### config.mk
export PLATFORM = asap7
export DESIGN_NAME = pwm_compare
export DESIGN_NICKNAME = d
export VERILOG_FILES = /design/src/rtl/pwm_compare.sv
export SDC_FILE = /design/constraint.sdc
export NUM_CORES = 1
export LEC_CHECK = 0
export ABC_AREA = 1
export BUFFER_PORTS_ARGS = -buffer_cell BUFx2_ASAP7_75t_R
export CORE_MARGIN = 1.5
export CORE_UTILIZATION = 30
export CORNER = BC
export CTS_BUF_LIST = BUFx4_ASAP7_75t_R BUFx8_ASAP7_75t_R BUFx16f_ASAP7_75t_R
export DETAILED_ROUTE_END_ITERATION = 10
export SKIP_LAST_GASP = 1
export SLEW_MARGIN = 10
export SYNTH_ARGS = -nofsm -noshare
export SYNTH_HDL_FRONTEND = slang
export SYNTH_SLANG_ARGS = --single-unit
### constraint.sdc
# times in ps, capacitances in fF
create_clock -name clk -period 190 [get_ports clk]
set_clock_uncertainty 10 [all_clocks]
set_input_delay 19 -clock clk [delete_from_list [all_inputs] [get_ports clk]]
set_output_delay 19 -clock clk [all_outputs]
set_load 0.5 [all_outputs]
### src/rtl/pwm_compare.sv
// rtl/pwm_compare.sv - double-buffered PWM compare stage driven by the shared timer counter
`timescale 1ns/1ps
module pwm_compare #(
  parameter int COUNT_WIDTH = 8,
  parameter int COUNT_FROM  = 0,
  parameter int COUNT_TO    = (2**COUNT_WIDTH)-1,
  parameter bit INVERT      = 1'b0,
  parameter int CMP_RESET   = 0
) (
  input  logic                   clk,
  input  logic                   rst,
  input  logic [COUNT_WIDTH-1:0] count_in,
  input  logic                   count_en,
  input  logic                   pwm_en,
  input  logic [COUNT_WIDTH-1:0] cmp_wdata,
  input  logic                   cmp_wvalid,
  output logic                   cmp_wready,
  output logic                   pwm_out,
  output logic                   match_pulse,
  output logic                   period_pulse,
  output logic [COUNT_WIDTH-1:0] cmp_active
);

  localparam logic [COUNT_WIDTH-1:0] TO_V  = COUNT_TO[COUNT_WIDTH-1:0];
  localparam logic [COUNT_WIDTH-1:0] RST_V = CMP_RESET[COUNT_WIDTH-1:0];

  logic [COUNT_WIDTH-1:0] cmp_active_q, cmp_active_d;
  logic [COUNT_WIDTH-1:0] shadow_q, shadow_d;
  logic                   pending_q, pending_d;
  logic                   pwm_q, pwm_d;
  logic                   match_q, match_d;
  logic                   period_q, period_d;

  logic boundary;
  logic accept;
  logic in_range;

  assign boundary = count_en && (count_in == TO_V);
  assign accept   = cmp_wvalid && !pending_q;
  // A compare value outside the counting range can never be reached by the counter.
  assign in_range = (int'(cmp_active_q) >= COUNT_FROM) && (int'(cmp_active_q) <= COUNT_TO);

  always_comb begin
    cmp_active_d = cmp_active_q;
    shadow_d     = shadow_q;
    pending_d    = pending_q;
    pwm_d        = INVERT;
    match_d      = 1'b0;
    period_d     = boundary;

    if (accept) begin
      shadow_d  = cmp_wdata;
      pending_d = 1'b1;
    end

    // accept needs !pending_q, so it never collides with a transfer at the same edge.
    if (boundary && pending_q) begin
      cmp_active_d = shadow_q;
      pending_d    = 1'b0;
    end

    if (pwm_en) begin
      pwm_d = (count_in < cmp_active_q) ^ INVERT;
    end

    match_d = count_en && in_range && (count_in == cmp_active_q);
  end

  always_ff @(posedge clk or negedge rst) begin
    if (!rst) begin
      cmp_active_q <= RST_V;
      shadow_q     <= RST_V;
      pending_q    <= 1'b0;
      pwm_q        <= INVERT;
      match_q      <= 1'b0;
      period_q     <= 1'b0;
    end else begin
      cmp_active_q <= cmp_active_d;
      shadow_q     <= shadow_d;
      pending_q    <= pending_d;
      pwm_q        <= pwm_d;
      match_q      <= match_d;
      period_q     <= period_d;
    end
  end

  assign cmp_wready   = !pending_q;
  assign pwm_out      = pwm_q;
  assign match_pulse  = match_q;
  assign period_pulse = period_q;
  assign cmp_active   = cmp_active_q;

endmodule

Word level (Yosys, flattened, before mapping) --
Index checks and enable logic that the tools add are counted.
Storage, ports and cells: register bits after elaboration 20, latch bits 0, RAM bits 0, memory bits (read-only) 0, input port bits 21, output and inout bits 12, memories 0
Operators by class: add/sub/neg operators 0, multipliers 0, divide/modulo/power cells 0, $lt $le $gt $ge 1, equal/unequal tests 2, shift operators 0, muxes and demuxes 3, bitwise gates (word level) 0, reduce and logical (&&, ||, !) cells 6
Operators with widths (number):
- $eq A8 B8 Y1 | 1
- $eq A8 B8 Y1 const B | 1
- $lt A8 B8 Y1 | 1
- $logic_and A1 B1 Y1 | 4
- $mux W1 | 3
- $reduce_bool A2 Y1 | 1
- $logic_not A1 Y1 | 1

Longest topological paths before layout --
Gate-level depths: netlist of the first run.
word-level depth 4, depth in mapped cells 6, mapped depth without buffers 6

Worst setup path after synthesis of the first run --
OpenSTA, ideal clock, no wires.
kind reg2reg, start point register pending_q, end point register shadow_q[6], arrival time 123.8 ps, data required time 165.3 ps, path slack 41.5 ps, stages on the path, launching flop included 6, period minus slack after synthesis 148.5 ps, cells stage by stage DFFASRHQNx1 BUFx6f AND2x4 BUFx3 NOR2x1 AO21x1
Between the ends: cells in the longest elaborated chain, start to end 2
RTL lines:
- start: declaration | line 29 | logic pending_q, pending_d;
- start signal: assignment | line 80 | pending_q <= pending_d;
- $logic_not A1 Y1 | line 39 | assign accept = cmp_wvalid && !pending_q;
- $logic_and A1 B1 Y1 | line 39
- end signal: assignment | line 79 | shadow_q <= shadow_d;
- end: declaration | line 28 | logic [COUNT_WIDTH-1:0] shadow_q, shadow_d;
Every way passes these cells. A chain may end at the register's enable or synchronous reset.

Worst setup path after layout of the first run --
start point register pending_q, end point output port cmp_wready
Between the ends: cells in the longest elaborated chain, start to end 1
RTL lines:
- $logic_not A1 Y1 | line 87 | assign cmp_wready = !pending_q;
- end: declaration | line 17 | output logic cmp_wready,
Every way passes these cells.

==> results of run 1 <==
[flip-flops by register name (all words and copies together) (netlist names)]
signal / count
cmp_active: 8
match_pulse: 1
pending_q: 1
period_pulse: 1
pwm_out: 1
shadow_q: 8
[cells in the mapped netlist]
cell type | number | area, um^2
NAND2x2 | 4 | 0.583
AND3x1 | 1 | 0.0875
OA21x2 | 1 | 0.102
TIEHIx1 | 1 | 0.0437
DFFASRHQNx1 | 20 | 7.58
NOR2x1 | 18 | 1.57
BUFx6f | 1 | 0.146
NOR3x1 | 8 | 1.28
INVx2 | 4 | 0.233
AND4x1 | 1 | 0.102
XNOR2x2 | 3 | 0.481
NAND2x1 | 6 | 0.525
AOI21x1 | 10 | 1.17
NAND3x2 | 1 | 0.292
OR2x2 | 1 | 0.0875
XOR2x2 | 4 | 0.642
BUFx3 | 1 | 0.0875
OAI21x1 | 2 | 0.233
AND2x4 | 1 | 0.146
NOR2x2 | 4 | 0.583
INVx3 | 1 | 0.0729
INVx1 | 23 | 1.01
MAJx2 | 3 | 0.394
AND2x6 | 1 | 0.175
AND2x2 | 1 | 0.0875
AO21x1 | 9 | 0.787
[layout make-up]
type | instances | area share [%]
inverter | 28 | 5.27
clock buffer | 3 | 1.23
multi-input combinational | 79 | 37.4
tie | 20 | 3.51
sequential | 20 | 30.4
tap | 56 | 6.55
clock inverter | 1 | 0.293
timing repair buffer | 52 | 15.3
[power by group through the flow]
stage,Sequential (uW),Clock (uW),Combinational [uW]
after floorplan,206,0,145
after global placement,208,0,176
after detailed placement,208,0,176
after CTS,205,96.2,185
after global routing,207,100,193
final,204,94.2,183
[placed cells by master, fill, tap and decap left out]
cell	count
AND2x2	1
NAND2x1	6
XNOR2x2	3
BUFx3	1
XOR2x2	4
TIEHIx1	20
BUFx2	51
INVx3	2
INVx1	23
NOR2x2	4
OA21x2	1
OR2x2	1
INVx2	4
DFFASRHQNx1	20
AND3x1	1
AO21x1	9
OAI21x1	2
NOR2x1	18
AOI21x1	10
NAND3x2	1
AND2x4	1
NOR3x1	8
NAND2x2	4
AND4x1	1
AND2x6	1
MAJx2	3
BUFx4	3
[repair_timing]
| action | in CTS | in global routing |
|---|---|---|
| hold buffers | 19 | 0 |
| setup endpoints to repair | 0 | 0 |
| hold endpoints to repair | 29 | 0 |
[stage by stage]
step	worst slack [ps]	hold slack, ps	instances	instance area (um^2)	utilization, %
2_1_floorplan	41.5	-7.90	149	19.3	-
3_3_place_gp	45.4	19.2	236	23.2	39.1
3_5_place_dp	43.8	20.2	236	23.2	39.1
4_1_cts	20.2	1.09	259	24.9	42.1
5_1_grt	18.0	1.73	259	24.9	42.1
6_report	21.9	0.284	259	24.9	42.1
[worst max-delay path, delay by kind of cell, from the launching register on]
| kind | cells | cell delay (ps) |
|---|---|---|
| DFF | 1 | 52 |
| buffers and inverters | 2 | 47 |
[per-layer routing]
layer,vias up,global-route usage (%),wire length [um]
M5,0,0.858,9
M4,15,1.73,23
M2,657,7.71,139
M3,46,7.47,163
M7,-,0,0
M6,0,0,0
M1,520,-,-
[logic make-up (layout without fill, tap and decap cells)]
group / count (synthesis) / after routing / synth area share, %
AO/OA/AOI/OAI: 22 / 22 / 12.4
XOR/XNOR: 7 / 7 / 6.07
adder cells (fa/ha/maj): 3 / 3 / 2.13
buffers and inverters: 30 / 84 / 8.35
flip-flops: 20 / 20 / 41.0
other: 1 / 20 / 0.236
AND/OR/NAND/NOR: 47 / 47 / 29.9
[path summary, 6_finish.rpt]
check                                   start           to  slack, ps  depth (start not counted)
worst max register to register  cmp_active[7]  match_pulse         44                          3
min in group clk                       pwm_en      pwm_out        0.5                          6
worst max-delay path                pending_q   cmp_wready         22                          2
worst min-delay path                      rst      pwm_out        0.3                          3
worst min register to register    shadow_q[4]  shadow_q[4]         43                          2
max in group asynchronous                 rst    pending_q        156                          3
==> summary.txt, run 1 <==
Job
  • Maxcap violations: 0

Power and ir drop
  • P_sw: 175 uW
  • Flop pwr share: 42.4%
  • Internal power: 306 uW
  • Clk pwr share: 19.6%
  • Leakage: 0.0122 uW
  • Sw frac: 36.3%
  • Comb pwr share: 38.0%
  • P per Cell Area: roughly 19000 mW/mm^2
  • Total power: 481 uW
  • Max VDD drop: 3.96 mV

Global route
  • GR Overflow Total: 0
  • GRT Overall Usage: between 3 and 4%
  • Largest net degree at the start of global routing: 21
  • Vias in the first global route: 1236
  • Global-route wire length before repair: 564 um

Timing
  • Max-slew violations: 0
  • Rel. slew slack: 79.1%
  • Worst slew pin tran: between 60 and 70 ps
  • Final critical-path required period: 168 ps
  • Finish-stage setup viols: 0
  • Setup_tns: 0 ps
  • FMAX: 5.95 GHz
  • Final hold vios: 0
  • Unrepaired setup endpoints after global routing: no
  • Crit share post-route: 88.5%

Synthesis
  • Mapped Area: 18.5 um^2
  • Ys Warns: 1
  • Synthesis-stage register bit count: 20
  • Cell variety after synth: 26
  • Cells after Synth: 130
  • Seq/Total Area, Yosys: between 40% and 50%
  • Avg Cell Area, Syn: roughly 0.14 um^2

Routing
  • WL final: 335 um
  • Iteration count of the initial detailed-routing pass: 2
  • 1st-iter DRT viols: 9
  • DRC violations left: 0
  • Total number of vias: 1238
  • WL per Instance: ~1.3 um
  • DR vias/cell: 4.78
  • Antenna Nets Post-Route: 0

Clocking
  • Clock transition at the registers of the reported paths: 18 ps
  • H-tree levels: 1
  • Resize count post-CTS: 0
  • Inserted Clock Buffers: 3
  • CTS max path bufs: 2
  • CTS tree: built
  • Clk sink count: 20
  • Worst skew pair latency: 40 ps
  • Setup Fix Bufs, Post-CTS: 0
  • CTS root buf: BUFx4

Cells and area
  • Share of layout cells above drive strength 1: 41.9%
  • Multi-input combinational cell area: just over 9 um^2
  • Filler Cells Inserted: 343
  • Flip-flop and latch area: 7.58 um^2
  • Number of diodes: 0
  • Layout area overhead: 34.7%
  • Layout Nets: 225

Worst setup path
  • Setup CP Type: flop to output port
  • Critical path, cell by cell: BUFx3 > BUFx2
  • CP endpoint kind: output port
  • Arr. time, crit path: 139 ps
  • CP max FO: 9
  • CP peak stage delay: 52 ps
  • Worst setup SP type: flop
  • Critical-path top delay cell: DFFASRHQNx1
  • Required @ worst endpoint: roughly 160 ps

Die
  • Die H: 10.9 um
  • Die width: between 10 and 15 um
  • Std cell rows: 28
  • Starting Density: between 30% and 40%
  • Die area: 118 um^2
  • Core ar.: 59.2 um^2
  • Io pins: 33

Place
  • Input/output buffers: 32
  • DP Wirelength: 276 um
  • Placer Congestion: 0.513

Outcome
  • Status: finished, final reports clean

Hold path
  • Worst min-delay path category: input port to async pin
(Power assumes the default switching activity.)
==> run 2: changes to the inputs <==
--- a/config.mk
+++ b/config.mk
@@ -7,11 +7,12 @@
 export LEC_CHECK = 0
 export ABC_AREA = 1
 export BUFFER_PORTS_ARGS = -buffer_cell BUFx2_ASAP7_75t_R
-export CORE_MARGIN = 1.5
+export CORE_MARGIN = 1
 export CORE_UTILIZATION = 30
 export CORNER = BC
 export CTS_BUF_LIST = BUFx4_ASAP7_75t_R BUFx8_ASAP7_75t_R BUFx16f_ASAP7_75t_R
 export DETAILED_ROUTE_END_ITERATION = 10
+export GPL_TIMING_DRIVEN = 0
 export SKIP_LAST_GASP = 1
 export SLEW_MARGIN = 10
 export SYNTH_ARGS = -nofsm -noshare
==> summary.txt, run 2 (synthesis results as in run 1) <==
Clocking
  • CTS max path bufs: 2
  • Inserted Clock Buffers: 3
  • Clock transition at the registers of the reported paths: 17 ps
  • Setup Fix Bufs, Post-CTS: 0
  • H-tree levels: 1
  • Clk sink count: 20
  • Worst skew pair latency: slightly below 40 ps
  • CTS root buf: BUFx4
  • CTS tree: built

Die
  • Io pins: 33
  • Std cell rows: 28
  • Die H: between 9 and 10 um
  • Die width: 9.85 um
  • Die area: 97.1 um^2
  • Core ar.: 58.8 um^2
  • Starting Density: 31.5%

Worst setup path
  • CP endpoint kind: flop
  • Setup CP Type: flop to flop
  • Reg2Reg Depth: 5
  • Arr. time, crit path: 176 ps
  • Worst setup SP type: flop
  • Required @ worst endpoint: a little over 200 ps
  • CP max FO: 10

Place
  • Placer Congestion: slightly below 0.5
  • DP Wirelength: 244 um
  • Input/output buffers: 32

Routing
  • 1st-iter DRT viols: 9
  • Routed wl M3: about 140 um
  • Antenna Nets Post-Route: 0
  • DRC violations left: 0
  • DR vias/cell: 4.58
  • WL per Instance: 1.16 um
  • Iteration count of the initial detailed-routing pass: 4
  • Wire length on M2: approximately 130 um
  • WL final: ~300 um
  • M4 WL post-DR: approximately 24 um
  • Total number of vias: 1196

Timing
  • FMAX: 6.31 GHz
  • Max-slew violations: 0
  • Crit share post-route: 83.4%
  • Unrepaired setup endpoints after global routing: no
  • Setup_tns: 0 ps
  • Worst slew pin tran: 66.3 ps
  • Finish-stage setup viols: 0
  • Final hold vios: 0
  • Rel. slew slack: 79.3%
  • Final critical-path required period: 159 ps

Cells and area
  • Number of diodes: 0
  • Commonest non-fill, non-tap cell in the layout: BUFx2
  • Fin util: a little over two fifths
  • Layout Nets: approximately 230
  • Share of layout cells above drive strength 1: roughly 42%
  • Filler Cells Inserted: between 300 and 400
  • Layout area overhead: 36.4%
  • Most frequent cells in the layout: BUFx2, INVx1, DFFASRHQNx1, TIEHIx1, NOR2x1

Global route
  • Vias in the first global route: 1199
  • GRT Overall Usage: about 4.2%
  • GR Overflow Total: 0
  • Largest net degree at the start of global routing: 21
  • Global-route wire length before repair: 533 um

Job
  • Maxcap violations: 0

Power and ir drop
  • P per Cell Area: between 15000 and 20000 mW/mm^2
  • Max VDD drop: 5.04 mV
  • Leakage: 0.0125 uW

Hold path
  • Worst min-delay path category: input port to flop
  • Hold Path Depth: 6

Outcome
  • Status: finished, final reports clean
[run 2: metal layers]
metal / GRT usage (%) / part of all wire (%) / vias to the layer above
M1: - / - / 524
M2: 9.58 / 44 / 608
M3: 7.90 / 45 / 54
M4: 2.21 / 7.9 / 10
M5: 0.824 / 1.7 / 0
M6: 0 / 0 / 0
M7: 0 / 0 / -
[run 2: path summary, 6_finish.rpt]
path | start | to | slack [ps]
setup / recovery | pending_q | shadow_q[6] | 31
hold / removal | pwm_en | pwm_out | 0.9
setup reg to reg | pending_q | shadow_q[6] | 31
hold reg to reg | shadow_q[2] | shadow_q[2] | 42
max in group asynchronous | rst | shadow_q[1] | 144
min in group asynchronous | rst | pwm_out | 11
[run 2: report_power, final]
group	total [uW]	switching (uW)	internal, uW
clock network	110	48.0	61.5
logic	186	93.0	92.6
registers	204	28.4	176
[run 2: worst max-delay path, cell delays in order, from the launching register on]
cell	delay, ps
DFFASRHQNx1	46
BUFx6f	22
AND2x4	23
BUFx3	21
NOR2x1	9
AO21x1	12
[run 2: timing repair]
item                                   CTS  global route
endpoints found under the hold margin   29             0
hold buffers                            20             0
gates resized for setup                  0             0
[run 2: area by class of cell]
class                   instances  area, um^2  share of cell area (%)
flip-flops and latches         20        7.58                    30.0
tie cells                      20       0.875                    3.47
clock buffers                   4       0.481                    1.91
repair buffers                 52        3.79                    15.0
inverters                      28        1.31                    5.20
well taps                      56        1.63                    6.47
plain buffers                   2       0.233                   0.924
multi-input cells              79        9.33                    37.0
[run 2: stage by stage]
step | setup WS [ps] | hold WS (ps) | instance area [um^2] | total power, uW | instances
floorplan | 41.5 | -7.90 | 19.3 | 351 | 149
global placement | 33.4 | 18.4 | 23.3 | 386 | 237
detailed placement | 34.1 | 18.4 | 23.3 | 386 | 237
CTS | 32.3 | 0.810 | 25.2 | 505 | 261
global route | 27.6 | 1.41 | 25.2 | 521 | 261
finish | 31.5 | 0.861 | 25.2 | 499 | 261
